## config.mk

```make
export PLATFORM = asap7
export DESIGN_NAME = npu_dma_arbiter
export DESIGN_NICKNAME = d
export VERILOG_FILES = /design/src/rtl/npu_dma_arbiter.sv
export SDC_FILE = /design/constraint.sdc
export NUM_CORES = 1
export LEC_CHECK = 0
export ABC_AREA = 0
export BUFFER_PORTS_ARGS = -buffer_cell BUFx4_ASAP7_75t_R
export CAP_MARGIN = 20
export CORE_MARGIN = 1
export CORE_UTILIZATION = 46
export CORNER = TC
export DETAILED_ROUTE_END_ITERATION = 10
export PLACE_DENSITY = 0.8
export SLEW_MARGIN = 20
export SYNTH_ARGS = -nofsm -noshare
export SYNTH_HDL_FRONTEND = slang
export SYNTH_SLANG_ARGS = --single-unit
```

## constraint.sdc

```tcl
# times in ps, capacitances in fF
create_clock -name clk -period 316 [get_ports clk]
set_input_delay 0 -clock clk [delete_from_list [all_inputs] [get_ports clk]]
set_output_delay 0 -clock clk [all_outputs]
set_load 1 [all_outputs]
```

## src/rtl/npu_dma_arbiter.sv

```systemverilog
`default_nettype none
// ============================================================================
// Module      : npu_dma_arbiter
// Description : Round-robin arbiter that shares the single NPU DMA request
//               channel among NUM_REQ requesters. Only one transfer is in
//               flight at a time. The arbiter records which requester owns
//               that transfer and returns the completion pulse to it.
//               Optional feature macro: NPU_DMA_ARB_WDOG_EN enables a
//               watchdog that aborts a WAIT lasting WDOG_CYCLES cycles.
// Ports       : clk, rst_n (async active-low)
//               req_valid/req_src/req_dst/req_bytes -> packed requester slots
//               req_ready (one-hot accept), resp_done (one-hot completion)
//               dma_req_valid/src/dst/bytes, dma_req_ready, dma_resp_done
//               busy, owner, spurious_done, timeout_err, err_clr
// Revision    : 1.0 - initial release
// ============================================================================
module npu_dma_arbiter #(
  parameter int NUM_REQ     = 2,
  parameter int ADDR_W      = 64,
  parameter int LEN_W       = 32,
  parameter int WDOG_CYCLES = 4096
) (
  input  logic                       clk,
  input  logic                       rst_n,
  input  logic [NUM_REQ-1:0]         req_valid,
  input  logic [NUM_REQ*ADDR_W-1:0]  req_src,
  input  logic [NUM_REQ*ADDR_W-1:0]  req_dst,
  input  logic [NUM_REQ*LEN_W-1:0]   req_bytes,
  output logic [NUM_REQ-1:0]         req_ready,
  output logic [NUM_REQ-1:0]         resp_done,
  output logic                       dma_req_valid,
  output logic [ADDR_W-1:0]          dma_req_src,
  output logic [ADDR_W-1:0]          dma_req_dst,
  output logic [LEN_W-1:0]           dma_req_bytes,
  input  logic                       dma_req_ready,
  input  logic                       dma_resp_done,
  output logic                       busy,
  output logic [$clog2(NUM_REQ)-1:0] owner,
  output logic                       spurious_done,
  output logic                       timeout_err,
  input  logic                       err_clr
);

  localparam int IDX_W = $clog2(NUM_REQ);

  typedef enum logic [1:0] {
    IDLE  = 2'd0,
    ISSUE = 2'd1,
    WAIT  = 2'd2
  } state_t;

  state_t           state;
  logic [IDX_W-1:0] rr_ptr;

  // Round-robin pick: first valid requester at or after rr_ptr, with wrap.
  logic             grant_any;
  logic [IDX_W-1:0] grant_idx;
  always_comb begin
    int idx;
    grant_any = 1'b0;
    grant_idx = '0;
    idx       = 0;
    for (int k = 0; k < NUM_REQ; k++) begin
      idx = int'(rr_ptr) + k;
      if (idx >= NUM_REQ) idx = idx - NUM_REQ;
      if (!grant_any && req_valid[idx]) begin
        grant_any = 1'b1;
        grant_idx = IDX_W'(idx);
      end
    end
  end

  logic [ADDR_W-1:0] sel_src;
  logic [ADDR_W-1:0] sel_dst;
  logic [LEN_W-1:0]  sel_bytes;
  assign sel_src   = req_src[int'(grant_idx)*ADDR_W +: ADDR_W];
  assign sel_dst   = req_dst[int'(grant_idx)*ADDR_W +: ADDR_W];
  assign sel_bytes = req_bytes[int'(grant_idx)*LEN_W +: LEN_W];

  // Accept is combinational so the requester sees it in the grant cycle.
  always_comb begin
    req_ready = '0;
    if (state == IDLE && grant_any) req_ready[grant_idx] = 1'b1;
  end

  assign busy = (state != IDLE);

  function automatic logic [NUM_REQ-1:0] onehot(input logic [IDX_W-1:0] i);
    logic [NUM_REQ-1:0] v;
    v    = '0;
    v[i] = 1'b1;
    return v;
  endfunction

  function automatic logic [IDX_W-1:0] next_ptr(input logic [IDX_W-1:0] i);
    return (i == IDX_W'(NUM_REQ - 1)) ? '0 : i + 1'b1;
  endfunction

  // A completion is only legal in WAIT or together with the ISSUE handshake.
  logic spur_evt;
  assign spur_evt = dma_resp_done &&
                    ((state == IDLE) || (state == ISSUE && !dma_req_ready));

  logic wdog_hit;
`ifdef NPU_DMA_ARB_WDOG_EN
  localparam int CNT_W = $clog2(WDOG_CYCLES + 1);
  logic [CNT_W-1:0] wdog_cnt;

  // Counter is zero outside WAIT, so it starts fresh on every entry.
  // It expires in the WDOG_CYCLES-th WAIT cycle.
  assign wdog_hit = (state == WAIT) && !dma_resp_done &&
                    (wdog_cnt == CNT_W'(WDOG_CYCLES - 1));

  always_ff @(posedge clk or negedge rst_n) begin
    if (!rst_n) begin
      wdog_cnt    <= '0;
      timeout_err <= 1'b0;
    end else begin
      if (state != WAIT) wdog_cnt <= '0;
      else               wdog_cnt <= wdog_cnt + 1'b1;
      if (wdog_hit)     timeout_err <= 1'b1;
      else if (err_clr) timeout_err <= 1'b0;
    end
  end
`else
  assign wdog_hit    = 1'b0;
  assign timeout_err = 1'b0;
`endif

  always_ff @(posedge clk or negedge rst_n) begin
    if (!rst_n) begin
      state         <= IDLE;
      rr_ptr        <= '0;
      owner         <= '0;
      resp_done     <= '0;
      dma_req_valid <= 1'b0;
      dma_req_src   <= '0;
      dma_req_dst   <= '0;
      dma_req_bytes <= '0;
      spurious_done <= 1'b0;
    end else begin
      resp_done <= '0;
      case (state)
        IDLE: begin
          if (grant_any) begin
            owner         <= grant_idx;
            dma_req_src   <= sel_src;
            dma_req_dst   <= sel_dst;
            dma_req_bytes <= sel_bytes;
            // Zero-length requests complete without touching the DMA engine.
            if (sel_bytes == '0) begin
              resp_done <= onehot(grant_idx);
              rr_ptr    <= next_ptr(grant_idx);
            end else begin
              state         <= ISSUE;
              dma_req_valid <= 1'b1;
            end
          end
        end
        ISSUE: begin
          if (dma_req_ready) begin
            dma_req_valid <= 1'b0;
            if (dma_resp_done) begin
              resp_done <= onehot(owner);
              rr_ptr    <= next_ptr(owner);
              state     <= IDLE;
            end else begin
              state <= WAIT;
            end
          end
        end
        WAIT: begin
          if (dma_resp_done || wdog_hit) begin
            resp_done <= onehot(owner);
            rr_ptr    <= next_ptr(owner);
            state     <= IDLE;
          end
        end
        default: begin
          state         <= IDLE;
          dma_req_valid <= 1'b0;
        end
      endcase

      // A new error event wins over a simultaneous clear.
      if (spur_evt)     spurious_done <= 1'b1;
      else if (err_clr) spurious_done <= 1'b0;
    end
  end

endmodule
`default_nettype wire
```

* After elaboration in Yosys (flattened, before gate mapping)
Index checks and enable logic that the tools add are counted.
Word-level totals: input port bits 327, logic and storage cells 92, bits in registers 168, output and inout bits 169
Operators by class: reductions and logical operators 18, equal/unequal tests 7, add/subtract/negate cells 5, $lt $le $gt $ge 8, mux-type cells 41, shifts and indexed selects 3, bitwise operators 1
Operator list (count):
- variable part select 128 x 8 -> 64 bit | 2
- less-than comparator 32 x 3 -> 1 bit (second input constant) | 2
- two-way mux 32 bit | 2
- variable part select 64 x 7 -> 32 bit | 1
- logical NOT 32 bit | 1
- two-way mux 1 bit | 23
- two-way mux 2 bit | 10
- one-hot mux 2 bit (3 select lines) | 2
- AND reduction 4 bit | 3
- != test 2 bit (second input constant) | 4
- logical AND 1 bit | 6
- one-hot mux 1 bit (3 select lines) | 2
- less-than comparator 1 x 2 -> 1 bit (second input constant) | 2
- nonzero test 2 bit | 2
- nonzero test 3 bit | 1
- subtractor 1 x 2 -> 3 bit (second input constant) | 1
- subtractor 2 x 2 -> 3 bit (second input constant) | 1
- adder 1 bit (second input constant) | 2
- adder 1 x 1 -> 2 bit (second input constant) | 1
- demux 1 bit (select 1 bit) | 2
- equality test 2 x 1 -> 1 bit (second input constant) | 1
- equality test 2 bit (second input constant) | 1
- >= comparator 1 bit (second input constant) | 2
- >= comparator 1 x 2 -> 1 bit (second input constant) | 1
- other kinds (7) | 8

* Longest topological paths before layout
Gate-level depths: netlist of the first run.
depth after elaboration 16, mapped depth 7

* Worst setup path before layout of the first run
Ideal clock, no wire load.
kind reg-to-reg, start point register state[1], end point register dma_req_dst[0], setup time 8.5 ps, path buffers 3, arrival 265.3 ps, setup slack 42.2 ps, clock period less this slack 273.8 ps, stages on the path, launching flop included 8, path through DFFASRHQNx1 -> AND2x4 -> OA21x2 -> BUFx3 -> AND2x2 -> BUFx4f -> BUFx3 -> AO222x2
Between the ends: cells in the longest elaborated chain, start to end 2
RTL lines:
- from (decl) | line 52 | state_t state;
- from (signal assigned) | line 132 | state <= IDLE;
- from (signal assigned) | line 155 | state <= ISSUE;
- from (signal assigned) | line 166 | state <= IDLE;
- logical NOT 2 bit | line 143 | case (state)
- AND reduction 2 bit (no source line)
- to (signal assigned) | line 148 | dma_req_dst <= sel_dst;
- to (decl) | line 33 | output logic [ADDR_W-1:0] dma_req_dst,
Every way passes these cells. A chain may end at the register's enable or synchronous reset.

* Worst setup path after layout of the first run
start point register rr_ptr, end point register dma_req_dst[45]
Between the ends: cells in the longest elaborated chain, start to end 10, elaborated cells on any way between the ends 21, classes of those cells 3 x add/sub; 2 x order compare; 1 x shift; 12 x mux; 3 x reduce/logical
RTL lines:
- from (decl) | line 53 | logic [IDX_W-1:0] rr_ptr;
- from (signal assigned) | line 153 | rr_ptr <= next_ptr(grant_idx);
- from (signal assigned) | line 165 | rr_ptr <= next_ptr(owner);
- from (signal assigned) | line 175 | rr_ptr <= next_ptr(owner);
- subtractor 1 x 2 -> 3 bit / >= comparator 1 x 2 -> 1 bit (equally long branches) | line 65 | if (idx >= NUM_REQ) idx = idx - NUM_REQ;
- two-way mux 32 bit | line 65
- two-way mux 1 bit (implied by the code) (3 in a row) | line 66 | if (!grant_any && req_valid[idx]) begin
- two-way mux 1 bit | line 66
- logical NOT 1 bit | line 66
- logical AND 1 bit | line 66
- two-way mux 1 bit | line 66
- variable part select 128 x 8 -> 64 bit / AND reduction 2 bit (equally long branches)
Several ways; a longest one is shown, not always the timed one. The select of a mux whose other input is x is not followed.

==> results of run 1 <==
[cells by family (layout without fill, tap and decap cells)]
group                  Yosys count  count (layout)  synth area share [%]
AO/OA/AOI/OAI                  298             298                 29.42
buffers and inverters          289            1500                 11.79
flip-flops                     168             168                 50.33
other                            2             169               0.06913
AND/OR/NAND/NOR                117             117                 8.400
[how the worst max path moves through the flow]
stage             start         endpoint  slack (ps)  cells after the start
2_1_floorplan  state[1]   dma_req_dst[0]          42                      7
3_3_place_gp     rr_ptr         state[0]          50                      6
3_5_place_dp     rr_ptr         state[0]          46                      6
4_1_cts          rr_ptr     req_ready[1]           2                      4
5_1_grt          rr_ptr  dma_req_dst[45]          -8                      6
6_report         rr_ptr  dma_req_dst[45]         -55                      6
[layer usage]
| metal | wire (um) | vias up |
|---|---|---|
| M1 | - | 5588 |
| M2 | 1581 | 8516 |
| M3 | 3255 | 2441 |
| M4 | 1277 | 496 |
| M5 | 549 | 4 |
| M6 | 0 | 0 |
| M7 | 0 | - |
[Yosys cell counts]
master                   number  area, um^2
INVx1_ASAP7_75t_R           218       9.535
DFFASRHQNx1_ASAP7_75t_R     168       63.69
AO222x2_ASAP7_75t_R          81       14.17
AO21x1_ASAP7_75t_R           73       6.386
BUFx2_ASAP7_75t_R            57       4.155
OA211x2_ASAP7_75t_R          50       5.832
AOI21x1_ASAP7_75t_R          48       5.599
NAND2x1_ASAP7_75t_R          48       4.199
OA21x2_ASAP7_75t_R           35       3.572
OR3x1_ASAP7_75t_R            35       3.062
OR4x1_ASAP7_75t_R            18       1.837
BUFx3_ASAP7_75t_R            12       1.050
AND2x2_ASAP7_75t_R            6      0.5249
AND3x1_ASAP7_75t_R            4      0.3499
AO211x2_ASAP7_75t_R           2      0.4666
AO22x1_ASAP7_75t_R            2      0.2624
AO32x1_ASAP7_75t_R            2      0.2333
AOI22x1_ASAP7_75t_R           2      0.2916
OAI21x1_ASAP7_75t_R           2      0.2333
OR2x2_ASAP7_75t_R             2      0.1750
OR5x1_ASAP7_75t_R             2      0.2333
AND2x4_ASAP7_75t_R            1      0.1458
AND4x1_ASAP7_75t_R            1      0.1021
AOI211x1_ASAP7_75t_R          1      0.1750
BUFx4f_ASAP7_75t_R            1      0.1166
INVx2_ASAP7_75t_R             1     0.05832
TIEHIx1_ASAP7_75t_R           1     0.04374
TIELOx1_ASAP7_75t_R           1     0.04374
[stage by stage]
step	util, %	cells
floorplan	-	1041
global placement	68.15	1610
detailed placement	68.15	1610
CTS	79.13	1973
global route	90.02	2374
finish	90.02	2374
[layout make-up]
type                            instances  share of cell area [%]
Timing Repair Buffer                 1249                   43.69
Sequential cell                       168                   26.00
Multi-Input combinational cell        415                   19.59
Inverter                              219                   3.916
Tie cell                              169                   3.017
Clock buffer                           22                   1.744
Tap cell                              122                   1.452
Clock inverter                         10                  0.5892
[worst max-delay path: stages, from the launching register on]
cell and delay [ps]:
DFFASRHQNx1_ASAP7_75t_R 73, AO21x2_ASAP7_75t_R 41, BUFx12f_ASAP7_75t_R 26, OA211x2_ASAP7_75t_R 77, BUFx2_ASAP7_75t_R 24, AOI21x1_ASAP7_75t_R 15
BUFx2_ASAP7_75t_R 23
[repair_timing]
| action | in CTS | in global routing |
|---|---|---|
| setup buffers | 0 | 2 |
| gates resized for setup | 4 | 7 |
| hold buffers | 331 | 399 |
| setup endpoints to repair | 1 | 20 |
| pin swaps | 0 | 11 |
| endpoints found under the hold margin | 229 | 163 |
[power groups by stage]
stage               clock (mW)  sequential, mW  combinational, mW
finish                   0.572            1.28               2.67
global route             0.584            1.28               2.72
CTS                      0.558            1.24               2.17
detailed placement           0            1.25               1.89
global placement             0            1.25               1.88
floorplan                    0            1.24               1.10
[state kept, by name, summed over array words and instances, names as in the netlist]
signal	cells
dma_req_valid	1
resp_done	2
owner	1
rr_ptr	1
spurious_done	1
dma_req_bytes	32
dma_req_src	64
dma_req_dst	64
state	2
==> impl_metrics.toml, run 1 <==
[detailed_routing]
count_of_unresolved_drc_violations_after_routing = 0
route.final.wire_length_um = 6664
drt_pre_antenna_iters = 6
vias = 17050
route.detailed.wl_per_inst_um = 2.807
antenna_violating_nets_post_route = 0
detail_route.vias_per_cell = 7.180
detail_route.iter0.violations = 438

[place]
input_output_buffers = 494
post_dp_cell_area_um2 = 185.5
dp.final_hpwl_um = 3105
preCtsSetupSlack_ps = 45.88
gp_routability_congestion = 0.6038

[final_layout]
number_of_inserted_diodes = 0
design.final.nets = 2566
final_area_um2 = 245.0
drive_gt1_share_pct = 64.92
multi_input_logic_area_um2 = 48.00
combined_flip_flop_and_latch_cell_area_um2 = 63.69
most_frequent_cells_in_the_layout = "BUFx2_ASAP7_75t_R (730), BUFx4_ASAP7_75t_R (495), INVx1_ASAP7_75t_R (218)"
final.fill_count = 767
mostFrequentLayoutCell = "BUFx2_ASAP7_75t_R"
area_growth_syn_to_layout_pct = 93.61

[sta]
setup-tns-final_ps = -1556
final_period_minus_worst_setup_slack_ps = 371.4
timing.final.ws_setup_ps = -55.40
max_slew.worst_pin.slew_ps = 247.7
max_slew_margin_pct = 22.58
min_period_over_period_pct = 117.5
setup_viol = 78
worst_hold_slack_ps = -26.99
timing_hold_violations_final = 60
fmax_mhz = 2693
finalMaxSlewViolations = 0
clock_skew_ps = 4.365

[status]
outcome = "finished with violations"
failing_checks = "negative hold slack, negative setup slack"

[critical_path]
register_to_register_setup_slack_ps = -55
critPathRequiredTime_ps = 383
crit-reg2reg-launch = "rr_ptr"
cp_max_fo = 94
r2r-end = "dma_req_dst[45]"
worstRegToRegCells = 6
setup.worst_path.end_class = "register"
worst_ep_arrival_time_ps = 439
worst_setup_path_category = "reg2reg"
critPathLaunchType = "register"

[power]
cellInternalPower_mw = 2.944
cellLeakagePower_nw = 197.5
switching_share_pct = 34.88
pwr-share-clk_pct = 12.7
power_frac_comb_pct = 59.1
pwr-share-seq_pct = 28.3
cellPowerDensity_mw_per_mm2 = 18450
sw_pwr_mw = 1.577
vdd.ir_drop.worst_mv = 12.23
p_total_mw = 4.521

[yosys]
synthesis.area_per_instance_um2 = 0.1448
gate_count_after_technology_mapping = 874
ys_warn_count = 1
ys_seq_area_share_pct = 50.33
synth_cell_types = 28
mappedNetlistArea_um2 = 126.5
yosys_register_bits = 168

[worst_hold_path]
hold-path-endpoint = "dma_req_bytes[18]"
min-delay-start = "req_bytes[18]"
whs_path_depth = 4
timing.hold.worst.class = "in2reg"

[die]
initial_utilization_pct = 46.50
core-area_um2 = 272.2
die_w_um = 18.59
num_rows = 61
die-height_um = 18.59
io-pin-count = 496
floorplan_die_area_um2 = 345.4

[grt]
grt_use_m3_pct = 34.44
grt_util_m2_pct = 32.94
use_m4_pct = 9.059
gr-total-overflow = 0
global_route.usage.total_pct = 16.84
grt_max_degree = 95
first_global_vias = 12910
grt_first_pass_wirelength_um = 7281
gr-max-usage-layer = "M3"

[flow_run]
maxCapViolCount = 0

[clock_tree]
clock_sinks = 168
tritoncts.num_buffers = 17
clkLatencyLatePin_ps = 85
cts_htree_levels = 4
max-clock-path-buffers = 2
cts_root_buffer = "BUFx4_ASAP7_75t_R"
cts.clk_slew.worst_paths_ps = 18
cts_tree = "built"
Power figures use the tool's default switching activity.
==> run 2, diff against run 1 <==
--- a/config.mk
+++ b/config.mk
@@ -9,10 +9,11 @@
 export BUFFER_PORTS_ARGS = -buffer_cell BUFx4_ASAP7_75t_R
 export CAP_MARGIN = 20
 export CORE_MARGIN = 1
-export CORE_UTILIZATION = 46
+export CORE_UTILIZATION = 45
 export CORNER = TC
 export DETAILED_ROUTE_END_ITERATION = 10
-export PLACE_DENSITY = 0.8
+export PLACE_DENSITY = 0.78
+export SETUP_SLACK_MARGIN = 15.0
 export SLEW_MARGIN = 20
 export SYNTH_ARGS = -nofsm -noshare
 export SYNTH_HDL_FRONTEND = slang
==> impl_metrics.toml, run 2 (synthesized netlist as in run 1, its figures left out) <==
[power]
cellLeakagePower_nw = 196.6
power_frac_comb_pct = 59.1
sw_pwr_mw = 1.541
vdd.ir_drop.worst_mv = 8.509
cellPowerDensity_mw_per_mm2 = 18160
pwr-share-seq_pct = 28.7
switching_share_pct = 34.74
cellInternalPower_mw = 2.894
pwr-share-clk_pct = 12.2

[final_layout]
multi_input_logic_area_um2 = 48.00
number_of_inserted_diodes = 0
design.final.nets = 2566
most_frequent_cells_in_the_layout = "BUFx2_ASAP7_75t_R (730), BUFx4_ASAP7_75t_R (494), INVx1_ASAP7_75t_R (218)"
reg_top3 = "dma_req_dst x64, dma_req_src x64, dma_req_bytes x32"
final.fill_count = 842
area_growth_syn_to_layout_pct = 93.02
combined_flip_flop_and_latch_cell_area_um2 = 63.69
layout.cells.non_filler = 2373
mostFrequentLayoutCell = "BUFx2_ASAP7_75t_R"
final_area_um2 = 244.2
drive_gt1_share_pct = 64.90

[sta]
final_period_minus_worst_setup_slack_ps = 304.9
max_slew_margin_pct = 20.02
worst_hold_slack_ps = -37.98
fmax_mhz = 3280
min_period_over_period_pct = 96.48
timing_hold_violations_final = 73
rsz0062_at_grt = "true"
setup_viol = 0
setup-tns-final_ps = 0
finalMaxSlewViolations = 0
clock_skew_ps = 3.867
max_slew.worst_pin.slew_ps = 255.9

[grt]
grt_max_degree = 85
global_route.usage.total_pct = 16.95
grt_first_pass_wirelength_um = 7296
first_global_vias = 12730
gr-total-overflow = 0

[detailed_routing]
route.final.wire_length_um = 6594
vias = 16890
route.detailed.wl_per_inst_um = 2.779
detailroute.wirelength.m4_um = 1392
antenna_violating_nets_post_route = 0
drt_pre_antenna_iters = 4
detail_route.vias_per_cell = 7.118
detail_route.iter0.violations = 568
routedLengthm2_um = 1570
count_of_unresolved_drc_violations_after_routing = 0
m3WireLength_um = 3068

[worst_hold_path]
whs_path_depth = 4
hold-path-endpoint = "dma_req_dst[53]"
timing.hold.worst.class = "in2reg"
min-delay-start = "req_dst[53]"

[die]
num_rows = 61
core-area_um2 = 275.7
floorplan_die_area_um2 = 352.3
die-height_um = 18.77
die_w_um = 18.77
io-pin-count = 496
initial_utilization_pct = 45.90

[clock_tree]
cts_tree = "built"
clock_sinks = 168
cts_htree_levels = 4
cts_root_buffer = "BUFx4_ASAP7_75t_R"
cts.clk_slew.worst_paths_ps = 17
clkLatencyLatePin_ps = 85
max-clock-path-buffers = 2
tritoncts.num_buffers = 17

[critical_path]
r2r-end = "dma_req_dst[57]"
critical_path_buf_inv_count = 3
critPathLaunchType = "register"
register_to_register_setup_slack_ps = 11
crit_slowest_cell = "DFFASRHQNx1_ASAP7_75t_R"
path_delay_family = "compound AO/OA/AOI/OAI gates"
critPathRequiredTime_ps = 383
worst_setup_path_category = "reg2reg"
setup.worst_path.end_class = "register"
crit_chain = "AO21x2, BUFx3, BUFx6f, OA211x2, AOI21x1, BUFx2"
crit-reg2reg-launch = "rr_ptr"
cp_max_fo = 55
critical_path_cell_count = 6
worst_path_largest_cell_delay_ps = 76
worstRegToRegCells = 6
worst_ep_arrival_time_ps = 372

[status]
outcome = "finished with violations"
failing_checks = "negative hold slack"

[place]
input_output_buffers = 494
place.detailed.instances = 1608
gp_routability_congestion = 0.6029
post_dp_cell_area_um2 = 185.0
dp.final_hpwl_um = 3238

[flow_run]
maxCapViolCount = 0
run 2: metal layers:
metal	track usage (%)	vias up	share of wire, %
M1	-	5587	-
M2	32.17	8290	24
M3	33.35	2481	47
M4	10.79	494	21
M5	7.868	36	8.2
M6	0	2	0.23
M7	0	-	0.030
run 2: timing repair:
action,CTS,global route
hold buffers,331,398
setup endpoints to repair,2,20
hold endpoints to repair,217,162
pin swaps,2,15
resized for setup,4,7
gates cloned,2,0
setup buffers,3,0
run 2: worst max path at each step:
stage               startpoint         endpoint  slack (ps)
finish                  rr_ptr  dma_req_dst[57]          11
global route            rr_ptr  dma_req_dst[57]          11
CTS                   state[1]     req_ready[0]          15
detailed placement      rr_ptr  dma_req_src[53]          36
global placement        rr_ptr  dma_req_src[53]          38
floorplan             state[1]   dma_req_dst[0]          42
run 2: final cells by class:
type	count	area share [%]
Timing Repair Buffer	1249	43.79
Tap cell	122	1.457
Clock buffer	22	1.665
Sequential cell	168	26.07
Clock inverter	9	0.4119
Multi-Input combinational cell	415	19.65
Tie cell	169	3.027
Inverter	219	3.928
run 2: worst reg2reg max path, delay by kind of cell (launching register included):
kind | cells | stage delay, ps
compound gates | 3 | 129
buf+inv | 3 | 81
flops | 1 | 76
run 2: stage by stage:
stage	worst slack, ps	hold WS [ps]	power [mW]	utilization [%]
CTS	15.44	-53.76	3.893	77.98
finish	11.11	-37.98	4.435	88.59
floorplan	42.22	-21.16	2.342	-
detailed placement	35.96	32.82	3.137	67.12
global placement	38.00	31.94	3.117	67.12
global route	10.77	-41.27	4.511	88.59
run 2: power groups by stage:
stage	Sequential (mW)	Clock, mW	Combinational (mW)
6_report	1.27	0.540	2.62
4_1_cts	1.24	0.526	2.13
3_5_place_dp	1.25	0	1.88
3_3_place_gp	1.25	0	1.87
2_1_floorplan	1.24	0	1.10
5_1_grt	1.28	0.552	2.68
